**config.mk**
```make
export PLATFORM = ihp-sg13g2
export DESIGN_NAME = mux_n_to_1_pipe
export DESIGN_NICKNAME = d
export VERILOG_FILES = /design/src/rtl/mux_pkg.sv /design/src/rtl/mux_skid_stage.sv /design/src/rtl/mux_n_to_1_pipe.sv
export SDC_FILE = /design/constraint.sdc
export NUM_CORES = 1
export LEC_CHECK = 0
export BUFFER_PORTS_ARGS = -buffer_cell sg13g2_buf_4
export CORE_MARGIN = 22
export CORE_UTILIZATION = 50
export CTS_BUF_LIST = sg13g2_buf_4
export DETAILED_ROUTE_END_ITERATION = 7
export HOLD_SLACK_MARGIN = 0.06
export PLACE_DENSITY = 0.81
export SETUP_SLACK_MARGIN = 0.1
export SYNTH_ARGS = -nofsm -noshare
export SYNTH_HDL_FRONTEND = slang
export SYNTH_SLANG_ARGS = --single-unit
```
**constraint.sdc**
```tcl
create_clock -name i_clk -period 1.4 [get_ports i_clk]
set_clock_uncertainty 0.05 [all_clocks]
set_input_delay 0.07 -clock i_clk [delete_from_list [all_inputs] [get_ports i_clk]]
set_output_delay 0.07 -clock i_clk [all_outputs]
set_load 0.01 [all_outputs]
```
**src/rtl/mux_pkg.sv**
```systemverilog
// -----------------------------------------------------------------------------
// mux_pkg
// Shared constants and helpers for the registered N:1 selector.
//   sel_width(n) : select width for an n-channel mux, max(1, clog2(n))
//   DEFAULT_*    : default channel width and channel count
//   ZERO_WORD    : word driven for an out-of-range select
// -----------------------------------------------------------------------------
package mux_pkg;

    localparam int DEFAULT_WIDTH  = 32;
    localparam int DEFAULT_NUM_IN = 7;

    localparam logic [DEFAULT_WIDTH-1:0] ZERO_WORD = '0;

    // A single-channel mux still needs a one-bit select so the port exists.
    function automatic int sel_width(input int n);
        return (n <= 1) ? 1 : $clog2(n);
    endfunction

endpackage

```
**src/rtl/mux_skid_stage.sv**
```systemverilog
// -----------------------------------------------------------------------------
// mux_skid_stage
// Generic WIDTH-wide valid/ready pipeline stage with a one-entry skid buffer.
// The main register drives the output; the skid register catches the one beat
// that can arrive while the output is stalled, so in_ready is a pure flop.
//   clk, rst              : clock, synchronous active-high reset
//   in_data/in_valid      : upstream beat
//   in_ready              : stage can accept (registered, = !skid_valid)
//   out_data/out_valid    : registered output beat
//   out_ready             : downstream accepts out_data
// -----------------------------------------------------------------------------
module mux_skid_stage #(
    parameter int WIDTH = 32
) (
    input  logic             clk,
    input  logic             rst,
    input  logic [WIDTH-1:0] in_data,
    input  logic             in_valid,
    output logic             in_ready,
    output logic [WIDTH-1:0] out_data,
    output logic             out_valid,
    input  logic             out_ready
);

    logic [WIDTH-1:0] main_data;
    logic             main_valid;
    logic [WIDTH-1:0] skid_data;
    logic             skid_valid;

    logic in_xfer;
    logic out_xfer;
    logic load_main;
    logic load_skid;

    assign in_xfer  = in_valid && in_ready;
    assign out_xfer = main_valid && out_ready;

    // Skid capture only happens when the main register is full and stalled;
    // in_ready is low whenever the skid is occupied, so a skid refill and a
    // skid drain never coincide.
    assign load_skid = in_xfer && main_valid && !out_xfer;
    assign load_main = (!main_valid || out_xfer) && (skid_valid || in_xfer);

    // NOTE: state registers use non-blocking assignments so every flop samples
    // the pre-edge values of its neighbours regardless of statement order.
    always_ff @(posedge clk) begin
        if (rst) begin
            main_data  <= '0;
            main_valid <= 1'b0;
            skid_valid <= 1'b0;
        end else begin
            if (load_main) begin
                main_data  <= skid_valid ? skid_data : in_data;
                main_valid <= 1'b1;
            end else if (out_xfer) begin
                main_valid <= 1'b0;
            end

            if (load_skid) begin
                skid_valid <= 1'b1;
            end else if (skid_valid && out_xfer) begin
                skid_valid <= 1'b0;
            end
        end
    end

    // NOTE: the skid payload is qualified by skid_valid, so it carries no reset;
    // only control state and the visible output word are reset.
    always_ff @(posedge clk) begin
        if (load_skid) begin
            skid_data <= in_data;
        end
    end

    assign in_ready  = !skid_valid;
    assign out_data  = main_data;
    assign out_valid = main_valid;

endmodule

```
**src/rtl/mux_n_to_1_pipe.sv**
```systemverilog
// -----------------------------------------------------------------------------
// mux_n_to_1_pipe
// Registered N:1 word selector with valid/ready handshake and skid buffer.
// An out-of-range select yields ZERO_WORD rather than stale data.
// Optional feature macro: MUX_SEL_ERR_EN
//   defined   : sticky o_sel_err set on an accepted out-of-range select,
//               cleared by i_err_clr (set wins over clear)
//   undefined : o_sel_err tied 0, i_err_clr ignored
// Ports:
//   i_clk, i_rst        : clock, synchronous active-high reset
//   i_data              : NUM_IN packed channels, channel k at [k*WIDTH +: WIDTH]
//   i_sel, i_valid      : channel index and upstream valid
//   o_ready             : block can accept a beat (registered)
//   o_data, o_valid     : registered selected word and its valid
//   i_ready             : downstream accepts o_data
//   o_sel_err, i_err_clr: sticky range error flag and its clear
// -----------------------------------------------------------------------------
module mux_n_to_1_pipe
    import mux_pkg::*;
#(
    parameter int WIDTH  = DEFAULT_WIDTH,
    parameter int NUM_IN = DEFAULT_NUM_IN,
    parameter int SEL_W  = sel_width(NUM_IN)
) (
    input  logic                    i_clk,
    input  logic                    i_rst,
    input  logic [NUM_IN*WIDTH-1:0] i_data,
    input  logic [SEL_W-1:0]        i_sel,
    input  logic                    i_valid,
    output logic                    o_ready,
    output logic [WIDTH-1:0]        o_data,
    output logic                    o_valid,
    input  logic                    i_ready,
    output logic                    o_sel_err,
    input  logic                    i_err_clr
);

    logic [WIDTH-1:0] sel_word;
    logic             sel_in_range;

    // NOTE: both outputs get a default before the loop, so no select value
    // can leave them unassigned and infer a latch.
    always_comb begin
        sel_word     = WIDTH'(ZERO_WORD);
        sel_in_range = 1'b0;
        for (int k = 0; k < NUM_IN; k++) begin
            if (i_sel == k[SEL_W-1:0]) begin
                sel_word     = i_data[k*WIDTH +: WIDTH];
                sel_in_range = 1'b1;
            end
        end
    end

    mux_skid_stage #(
        .WIDTH (WIDTH)
    ) u_stage (
        .clk       (i_clk),
        .rst       (i_rst),
        .in_data   (sel_word),
        .in_valid  (i_valid),
        .in_ready  (o_ready),
        .out_data  (o_data),
        .out_valid (o_valid),
        .out_ready (i_ready)
    );

`ifdef MUX_SEL_ERR_EN
    logic sel_err;

    // Set has priority: an offending beat accepted alongside a clear still flags.
    always_ff @(posedge i_clk) begin
        if (i_rst) begin
            sel_err <= 1'b0;
        end else if (i_valid && o_ready && !sel_in_range) begin
            sel_err <= 1'b1;
        end else if (i_err_clr) begin
            sel_err <= 1'b0;
        end
    end

    assign o_sel_err = sel_err;
`else
    logic unused_err_inputs;
    assign unused_err_inputs = i_err_clr ^ sel_in_range;
    assign o_sel_err         = 1'b0;
`endif

endmodule

```
==> After elaboration in Yosys (flattened, before gate mapping) <==
Cells that the tools add are included.
{ "totals": {"reg_bits": 66, "in_bits": 232, "elab_cells": 36} }
{ "classes": {"n_eq_ne": 6, "n_mux": 12, "reduce_logical": 14} }
{ "op_table": {"columns": ["cell", "n"], "rows": [
  ["$mux 32", 8],
  ["$eq 3x3->1 const B", 3],
  ["$eq 3x2->1 const B", 2],
  ["$logic_and 1x1->1", 6],
  ["$mux 1", 4],
  ["$reduce_bool 2->1", 2],
  ["$eq 3x1->1 const B", 1],
  ["$logic_not 1->1", 3],
  ["$logic_not 3->1", 1],
  ["$logic_or 1x1->1", 2]
]} }

==> Longest topological paths before layout <==
Gate-level depths: netlist of the first run.
{ "depth": {"ltp_word": 9, "depth_mapped": 8, "mapped_depth_nobuf": 5} }

==> Hierarchy <==
Synthesis of the first run repeated with hierarchy kept, for this count alone.
{ "unflattened": {"cells_unflattened": 552, "area_unflattened_um2": 9125.0} }
{ "by_module_without_submodules": {"columns": ["mod", "instances", "cells_per_inst", "area_per_inst_um2", "seq_area_each_um2"], "rows": [
  ["mux_skid_stage", 1, 262, 5755.3, 3233.3],
  ["mux_n_to_1_pipe", 1, 290, 3369.7, 0.0]
]} }

==> Worst setup path after synthesis of the first run <==
No wires, ideal clock.
{ "synth_path": {"kind": "reg-to-reg", "start": "register u_stage.main_valid, in the netlist u_stage.out_valid", "end": "register u_stage.skid_data[2]", "setup_ps": 122, "arrival_ps": 868, "slack_ps": 360, "stages_incl_launch_ff": 6, "n_path_buf": 2, "path_cell_list": "dfrbpq_1 nand2_1 nor3_1 buf_1 buf_1 mux2_1"} }
{ "synth_between": {"elab_chain_cells": 3, "word_cells_on_any_way": 4, "cone_classes": "reduce/logical (4)"} }
{ "synth_rtl": {"columns": ["item", "line_no", "rtl"], "rows": [
  ["start, declared", "mux_skid_stage.sv:26", "logic main_valid;"],
  ["start signal, assigned", "mux_skid_stage.sv:49", "main_valid <= 1'b0;"],
  ["start signal, assigned", "mux_skid_stage.sv:54", "main_valid <= 1'b1;"],
  ["start signal, assigned", "mux_skid_stage.sv:56", "main_valid <= 1'b0;"],
  ["$logic_and 1x1->1", "mux_skid_stage.sv:36", "assign out_xfer = main_valid && out_ready;"],
  ["$logic_not 1->1", "mux_skid_stage.sv:41", "assign load_skid = in_xfer && main_valid && !out_xfer;"],
  ["$logic_and 1x1->1 *", "mux_skid_stage.sv:41", null],
  ["end signal, assigned", "mux_skid_stage.sv:71", "skid_data <= in_data;"],
  ["end, declared", "mux_skid_stage.sv:27", "logic [WIDTH-1:0] skid_data;"]
]} }
Mark *: on every way between the ends. The rest lies on a longest branch, timed or not.
A chain may end at the register's enable or synchronous reset.

==> Worst setup path in the final report of the first run <==
{ "layout_path": {"start": "register u_stage.main_valid, in the netlist u_stage.out_valid", "end": "register u_stage.main_data[23], in the netlist u_stage.out_data[23]"} }
{ "layout_between": {"elab_chain_cells": 3, "word_cells_on_any_way": 4, "cone_classes": "reduce/logical (4)"} }
{ "layout_rtl": {"columns": ["item", "line_no", "rtl"], "rows": [
  ["$logic_not 1->1 / $logic_and 1x1->1 (equally long branches)", "mux_skid_stage.sv:42, mux_skid_stage.sv:36", null],
  ["$logic_or 1x1->1 *", "mux_skid_stage.sv:42", "assign load_main = (!main_valid || out_xfer) && (skid_valid || in_xfer);"],
  ["$logic_and 1x1->1 *", "mux_skid_stage.sv:42", null],
  ["end signal, assigned", "mux_skid_stage.sv:53", "main_data <= skid_valid ? skid_data : in_data;"],
  ["end, declared", "mux_skid_stage.sv:25", "logic [WIDTH-1:0] main_data;"]
]} }
Marks and branches as above.

==> results.json, run 1 <==
{
  "required_ps": 1470,
  "setup_tns_ps": 0,
  "ant_nets": 0,
  "track_usage": 0.133,
  "drive_above_1_share": 0.326,
  "synth_cell_type_count": 31,
  "violations": "fanout limit",
  "drt-initial-drc-count": 409,
  "die_area_sq_mm": 0.0309,
  "status": "complete, but fails checks",
  "rr_startpoint": "u_stage.out_valid",
  "grt_pass1_vias": 5998,
  "reg2reg_slack_ps": 170,
  "yosysWarnings": 1,
  "cp_max_fo": 8,
  "dp_hpwl_microns": 25900,
  "power_switching_mw": 1.17,
  "clockBufferDepth": 2,
  "seq_power_share": 0.580,
  "design_area_sq_mm": 0.0135,
  "place_congestion": 0.666,
  "grt_pass1_wl_microns": 44700,
  "antenna_found_initial": 0,
  "synth_area_sq_mm": 0.00868,
  "synth_seq_cells": 66,
  "floorplan.initialDensity": 0.513,
  "hold_viol_final": 0,
  "finalPower_mw": 5.41,
  "portBuffers": 264,
  "numCtsBuffers": 17,
  "netlist_instances": 573,
  "cp-endpoint": "u_stage.out_data[23]",
  "r2r_end": "u_stage.out_data[23]",
  "insertion_delay_ps": 280,
  "cap_viol_max_count": 0,
  "yosys.area_share.simple": 0.202,
  "period_needed_ps": 1230,
  "h-tree-depth": 4,
  "setup_viol": 0,
  "max_stage_delay_ps": 240,
  "fin_util": 0.800,
  "pwr-share-comb": 0.245,
  "dp_slack_ps": 98.1,
  "path_cells": "nand2b_1 -> nand2_2 -> buf_1 -> nor2_1 -> nor4_1",
  "die_h_microns": 176,
  "cts-root-buf": "buf_4",
  "p_clk_frac": 0.175,
  "muxShareOfSynthArea": 0.123,
  "nWellTaps": 0,
  "viasPerCell": 5.75,
  "setup_slack_ps": 173,
  "row_count": 34,
  "vias": 5591,
  "rsz0062_at_grt": "true",
  "drv_fanout": 1,
  "synth_compound_area_frac": 0.205,
  "wl_per_cell_microns": 31.2,
  "grt-ovfl-total": 0,
  "end_kind": "flop",
  "hold_path_class": "in -> reg",
  "die_w_microns": 176,
  "wirelength_microns": 30300,
  "worstSetupPathType": "reg -> reg",
  "arrival_ps": 1300,
  "seq_area_frac_synth": 0.373,
  "powerDensity_mw_per_mm2": 400,
  "synth_comb_area_leader": "compound AO/OA/AOI/OAI gates",
  "internal_power_mw": 4.24,
  "slowest_stage": "dfrbpq_1",
  "worstSetupStartpointType": "flop",
  "clkSinkCount": 66,
  "startpoint": "u_stage.out_valid",
  "clk_pin_slew_worst_paths_ps": 40,
  "tightest_slew_ps": 366,
  "worst_r2r_path_depth": 5,
  "finalCritPeriodShare": 0.877,
  "synth_xor_xnor_area_share": 0,
  "ioPinCount": 267,
  "area_growth_pct": 55.8,
  "p_leak_nw": 344,
  "slew_headroom": 0.854,
  "drc": 0,
  "nets": 1192,
  "syn_area_per_cell_sq_um": 15.1,
  "max_freq_ghz": 0.815,
  "p_sw_frac": 0.216,
  "ir_worst_vdd_uv": 5060,
  "core_area_sq_mm": 0.0169,
  "cts_tree": "done",
  "placed_area_sq_mm": 0.0130,
  "grt_max_degree": 17,
  "dr.pass1.iters": 4,
  "antennaDiodeCount": 0,
  "timing.final.max_slew_violations": 0
}
## worst max-delay path: cells and delay by family (launching register included)
kind / cells / cell delay [ps]
buffers and inverters: 1 / 190
and+or+nand+nor: 4 / 590
DFF: 1 / 240
## through the flow
step | instances | hold slack [ps]
6_report | 972 | 77.4
5_1_grt | 972 | 62.9
4_1_cts | 968 | 60.6
3_5_place_dp | 928 | 186
3_3_place_gp | 928 | 182
2_1_floorplan | 638 | 112
## logic make-up after synthesis
logic type / Yosys count
compound gates: 175
buf+inv: 79
simple gates: 192
mux: 59
flops: 66
other cells: 2
## cell usage after synthesis
master / n / area [sq um]
and2_1: 9 / 81.6
a21oi_2: 1 / 14.5
a22oi_1: 45 / 488
a221oi_1: 20 / 290
buf_2: 16 / 145
a21oi_1: 59 / 535
tiehi: 1 / 7.26
nor2_1: 65 / 472
and3_1: 11 / 140
buf_1: 20 / 145
nor4_2: 3 / 65.3
buf_4: 8 / 116
buf_8: 12 / 283
inv_4: 1 / 10.9
o21ai_1: 50 / 454
dfrbpq_1: 66 / 3230
nor2b_1: 16 / 145
nor2b_2: 3 / 38.1
nand2_2: 1 / 10.9
tielo: 1 / 7.26
nand2_1: 15 / 109
nand3_1: 17 / 154
inv_2: 1 / 7.26
and4_1: 7 / 102
nor2_2: 1 / 10.9
nand2b_1: 15 / 136
mux2_1: 59 / 1070
nor4_1: 15 / 163
or2_1: 8 / 72.6
inv_1: 21 / 114
nor3_1: 6 / 54.4
## worst min-delay path by stage
stage	from	to	slack [ps]	depth (start not counted)
2_1_floorplan	i_ready	u_stage.skid_valid	110	1
3_3_place_gp	i_rst	u_stage.out_valid	180	2
3_5_place_dp	i_rst	u_stage.out_valid	190	2
4_1_cts	i_data[205]	u_stage.skid_data[13]	60	4
5_1_grt	i_data[205]	u_stage.skid_data[13]	60	4
6_report	i_data[177]	u_stage.out_data[17]	80	4
## per-layer routing
layer   wire length, microns  track usage
Metal5                     0            0
Metal4                  1150      0.00384
Metal3                 13900        0.215
Metal2                 15200        0.324
## layout by cell type, fill, tap and decap left out, types with 3 or more instances in the layout
master / instances
a21oi_1: 59
a221oi_1: 20
a22oi_1: 45
and2_1: 9
and3_1: 11
and4_1: 7
buf_1: 61
buf_2: 19
buf_4: 281
buf_8: 6
dfrbpq_1: 66
dlygate4sd3_1: 9
inv_1: 35
mux2_1: 59
nand2_1: 15
nand2b_1: 15
nand3_1: 17
nor2_1: 65
nor2b_1: 16
nor2b_2: 3
nor3_1: 6
nor4_1: 15
nor4_2: 3
o21ai_1: 50
or2_1: 8
tiehi: 66
## what timing repair did
action,4_1_cts,5_1_grt
setup buffers,0,4
endpoints found under the hold margin,11,0
gates resized for setup,0,5
setup endpoints to repair,0,18
hold buffers,9,0
## flip-flops by register name, indices dropped and copies added, names as in the netlist
name                cells
u_stage.out_data       32
u_stage.skid_data      32
u_stage.out_valid       1
u_stage.skid_valid      1
## power by group through the flow
| stage | combinational [mW] | clock [mW] | sequential (mW) |
|---|---|---|---|
| after floorplan | 0.624 | 0 | 3.14 |
| after CTS | 1.31 | 0.968 | 3.13 |
| final | 1.33 | 0.946 | 3.14 |
| after global placement | 1.25 | 0 | 3.15 |
| after detailed placement | 1.28 | 0 | 3.16 |
| after global routing | 1.44 | 1.05 | 3.16 |
## layout make-up
class,count,area [sq um]
clock inverters,14,76.2
clock buffers,17,247
tie cells,67,486
inverters,23,132
fillers,659,3380
repair buffers,359,4740
multi-input cells,426,4610
flip-flops and latches,66,3230
Power figures use the tool's default switching activity.
==> run 2: changes to the inputs <==
- CORE_UTILIZATION: 50 -> 30
- PLACE_DENSITY: 0.81 -> 0.51
==> results.json, run 2 (same netlist as run 1, synthesis figures left out) <==
{
  "status": "complete, but fails checks",
  "violations": "fanout limit",
  "die_w_microns": 214,
  "rsz0062_at_grt": "false",
  "seq_power_share": 0.577,
  "nWellTaps": 0,
  "startpoint": "i_sel[2]",
  "setup_viol": 0,
  "antennaDiodeCount": 0,
  "viasPerCell": 5.57,
  "p_sw_frac": 0.216,
  "arrival_ps": 1310,
  "floorplan.initialDensity": 0.307,
  "wirelength_microns": 32500,
  "ir_worst_vdd_uv": 6010,
  "rr_startpoint": "u_stage.out_valid",
  "hold_path_depth": 5,
  "grt-ovfl-total": 0,
  "pwr-share-comb": 0.245,
  "track_usage": 0.0951,
  "hold_viol_final": 0,
  "reg2reg_slack_ps": 220,
  "ant_nets": 0,
  "p_leak_nw": 1010,
  "drv_fanout": 1,
  "worstSetupPathType": "in -> reg",
  "layout_commonest_cell": "buf_4",
  "final_cell_mix": "buf_4 (284), dfrbpq_1 (66), tiehi (66)",
  "antenna_found_initial": 0,
  "place_congestion": 0.649,
  "min-delay-start": "i_data[19]",
  "cts_tree": "done",
  "dp_slack_ps": 87.1,
  "clkSinkCount": 66,
  "timing.final.max_slew_violations": 0,
  "drive_above_1_share": 0.328,
  "h-tree-depth": 4,
  "vias": 5467,
  "slew_headroom": 0.892,
  "area_growth_pct": 57.3,
  "die_h_microns": 214,
  "power_switching_mw": 1.17,
  "cp_max_fo": 8,
  "end_kind": "flop",
  "dr.pass1.iters": 5,
  "wl_per_cell_microns": 33.1,
  "insertion_delay_ps": 280,
  "required_ps": 1510,
  "worst_r2r_path_depth": 5,
  "finalCritPeriodShare": 0.857,
  "nets": 1202,
  "p_clk_frac": 0.178,
  "max_freq_ghz": 0.834,
  "numCtsBuffers": 17,
  "setup_slack_ps": 200,
  "powerDensity_mw_per_mm2": 398,
  "period_needed_ps": 1200,
  "cts-root-buf": "buf_4",
  "portBuffers": 264,
  "clockBufferDepth": 2,
  "row_count": 44,
  "worstSetupStartpointType": "input port",
  "grt_pass1_vias": 5962,
  "grt_pass1_wl_microns": 46600,
  "cap_viol_max_count": 0,
  "internal_power_mw": 4.25,
  "ioPinCount": 267,
  "hold_path_class": "in -> reg",
  "drt-initial-drc-count": 255,
  "die_area_sq_mm": 0.0458,
  "dp_hpwl_microns": 28500,
  "core_area_sq_mm": 0.0283,
  "drc": 0,
  "tightest_slew_ps": 271,
  "setup_tns_ps": 0,
  "grt_max_degree": 17,
  "clk_pin_slew_worst_paths_ps": 50
}
[run 2: timing repair]
item                       in CTS  in global routing
pin swaps                       1                  0
hold buffers                   11                  2
setup endpoints to repair       1                 10
setup buffers                   3                  0
hold endpoints to repair       14                  2
gates resized for setup         0                  4
[run 2: critical path: stages]
cell and delay (ps):
buf_4 100, nor2b_2 230, and2_1 250, a22oi_1 120, dlygate4sd3_1 410, nand3_1 40
mux2_1 90
[run 2: power by group through the flow]
stage | registers (mW) | clock network (mW) | logic [mW]
floorplan | 3.14 | 0 | 0.624
global placement | 3.16 | 0 | 1.29
detailed placement | 3.17 | 0 | 1.30
CTS | 3.14 | 0.986 | 1.34
global route | 3.16 | 1.08 | 1.46
finish | 3.13 | 0.964 | 1.33
[run 2: stage by stage]
stage                     hold slack [ps]  std cells  utilization  cell area (sq um)  total power, mW
final                                76.8        982        0.483              13700             5.43
after global routing                 60.3        982        0.483              13700             5.70
after CTS                            60.2        980        0.482              13600             5.46
after detailed placement              211        935        0.463              13100             4.47
after global placement                198        935        0.463              13100             4.45
after floorplan                       112        638            -               9150             3.76
[run 2: per-layer routing]
layer / global-route usage / up-vias / routed length, microns
Metal5: 0 / - / 8
Metal4: 0 / 2 / 474
Metal3: 0.159 / 75 / 15100
Metal2: 0.229 / 2537 / 17000
Metal1: - / 2853 / -
[run 2: final timing paths]
| path | to |
|---|---|
| max | u_stage.skid_data[28] |
| min | u_stage.skid_data[19] |
| max reg2reg | u_stage.out_data[23] |
| min reg2reg | u_stage.skid_data[26] |
[run 2: layout make-up]
class                   count  area, sq um
clock buffers              17          247
clock inverters            14         76.2
fillers                  1750        14600
inverters                  23          132
multi-input cells         426         4610
flip-flops and latches     66         3230
tie cells                  67          486
repair buffers            369         4870
==> run 3: changes to the inputs <==
- ABC_AREA: unset -> 1
- PLACE_DENSITY: 0.51 -> 0.48
- SYNTH_HIERARCHICAL: unset -> 1
==> results.json, run 3 <==
{
  "hold_path_depth": 6,
  "grt_pass1_vias": 7438,
  "antennaDiodeCount": 0,
  "grt_pass1_wl_microns": 52400,
  "dp_hpwl_microns": 31100,
  "cpMostUsedCell": "buf_1",
  "r2r_end": "u_stage/skid_data[20]",
  "dp_slack_ps": 35.8,
  "cts_tree": "done",
  "dr.pass1.iters": 4,
  "synth_area_leaders": "dfrbpq_1 (30%), nand2_1 (19%), nand3_1 (12%)",
  "post-synth-top-count-cell": "nand2_1",
  "timing.final.max_slew_violations": 0,
  "worstSetupPathType": "reg -> reg",
  "p_leak_nw": 1340,
  "min-delay-start": "i_data[218]",
  "setup_slack_ps": 292,
  "synthTopCellsByCount": "nand2_1 (280), nand3_1 (145), inv_1 (100), nor2_1 (91), nand2_2 (81)",
  "hold_path_class": "in -> reg",
  "cap_viol_max_count": 0,
  "wirelength_microns": 35300,
  "postCtsHoldBufs": 4,
  "row_count": 50,
  "vias": 6551,
  "required_ps": 1510,
  "min_to": "u_stage/skid_data[26]",
  "setup_tns_ps": 0,
  "drv_fanout": 1,
  "worst_r2r_path_depth": 6,
  "numCtsBuffers": 17,
  "die_area_sq_mm": 0.0548,
  "yosysWarnings": 4,
  "max_freq_ghz": 0.903,
  "fill_cells": 2415,
  "antenna_found_initial": 0,
  "grt_max_degree": 17,
  "hold_viol_final": 0,
  "die_h_microns": 234,
  "instances_no_fill": 1377,
  "clk_pin_slew_worst_paths_ps": 40,
  "insertion_delay_ps": 290,
  "critical-path-top-delay-family": "buffers and inverters",
  "place_inst": 1342,
  "cts_setup_buffers": 0,
  "rsz0062_at_grt": "false",
  "period_needed_ps": 1110,
  "path_cells": "nor2_1 -> nand2_2 -> buf_1 -> buf_1 -> nand2_1 -> o21ai_1",
  "synth_seq_cells": 66,
  "drive_above_1_share": 0.311,
  "max_stage_delay_ps": 290,
  "nets": 1597,
  "portBuffers": 264,
  "powerDensity_mw_per_mm2": 342,
  "synth_top_area_frac": 0.298,
  "ir_worst_vdd_uv": 8800,
  "drc": 0,
  "rr_startpoint": "u_stage/skid_valid",
  "clkSinkCount": 66,
  "finalCritPeriodShare": 0.791,
  "cp_max_fo": 8,
  "violations": "fanout limit",
  "post_cts_resized": 0,
  "path_depth": 6,
  "path_buf_inv": 2,
  "die_w_microns": 234,
  "seq_area_frac_synth": 0.298,
  "track_usage": 0.0874,
  "slowest_stage": "dfrbpq_1",
  "wl_per_cell_microns": 25.7,
  "tightest_slew_ps": 207,
  "drt-initial-drc-count": 251,
  "syn_area_per_cell_sq_um": 11.3,
  "area_growth_pct": 45.0,
  "status": "complete, but fails checks",
  "viasPerCell": 4.76,
  "ioPinCount": 267,
  "synth_largest_area_cell": "dfrbpq_1",
  "layout_commonest_cell": "buf_4",
  "grt-ovfl-total": 0,
  "synth-main-ff-cell": "dfrbpq_1",
  "ant_nets": 0,
  "synth_area_sq_mm": 0.0108,
  "reg2reg_slack_ps": 290,
  "end_kind": "flop",
  "synth_cell_type_count": 21,
  "worstSetupStartpointType": "flop",
  "final_cell_mix": "buf_4 (292), nand2_1 (280), nand3_1 (145)",
  "clockBufferDepth": 2,
  "arrival_ps": 1220,
  "core_area_sq_mm": 0.0358,
  "setup_viol": 0,
  "h-tree-depth": 4,
  "cts-root-buf": "buf_4",
  "slew_headroom": 0.918,
  "nWellTaps": 0,
  "netlist_instances": 959,
  "place_congestion": 0.657,
  "floorplan.initialDensity": 0.302
}
run 3: power breakdown:
part,internal (mW),switching [mW]
Clock,0.471,0.486
Combinational,0.749,0.636
Sequential,2.93,0.0903
run 3: worst max path at each step:
stage	startpoint	to
floorplan	i_sel[2]	u_stage/out_data[20]
global placement	i_sel[0]	u_stage/out_data[26]
detailed placement	i_sel[0]	u_stage/out_data[26]
CTS	u_stage/skid_valid	u_stage/out_data[6]
global route	u_stage/skid_valid	u_stage/out_data[14]
finish	u_stage/skid_valid	u_stage/skid_data[20]
run 3: worst register-to-register path, stage delays in order, from the launching register on:
cell and delay (ps):
dfrbpq_1 290, nor2_1 90, nand2_2 110, buf_1 140, buf_1 180, nand2_1 80
o21ai_1 50
run 3: cell type report:
class                      count  area (sq um)  share of cell area
clock buffer                  17           247              0.0157
clock inverter                14          76.2             0.00485
inverter                     104           584              0.0372
multi-input combinational    724          6100               0.388
sequential                    66          3230               0.206
tie                           67           486              0.0309
timing repair buffer         385          4990               0.317
run 3: per-stage QoR:
stage	hold WS, ps	instance area [sq um]	util	power, mW
after global placement	158	15300	0.428	4.45
after CTS	102	15700	0.439	5.44
after detailed placement	159	15300	0.428	4.45
after global routing	106	15700	0.439	5.69
after floorplan	72.7	11300	-	3.77
final	121	15700	0.439	5.37
run 3: cell families after synthesis:
logic type | Yosys count | synth area share
simple gates | 689 | 0.534
buf+inv | 167 | 0.137
flops | 66 | 0.298
compound gates | 35 | 0.0293
other cells | 2 | 0.00134
run 3: metal layers:
layer | global-route usage | vias to the layer above | wire [microns]
Metal1 | - | 3735 | -
Metal2 | 0.178 | 2782 | 15700
Metal3 | 0.171 | 34 | 19500
Metal4 | 0.000722 | 0 | 212
Metal5 | 0 | - | 0
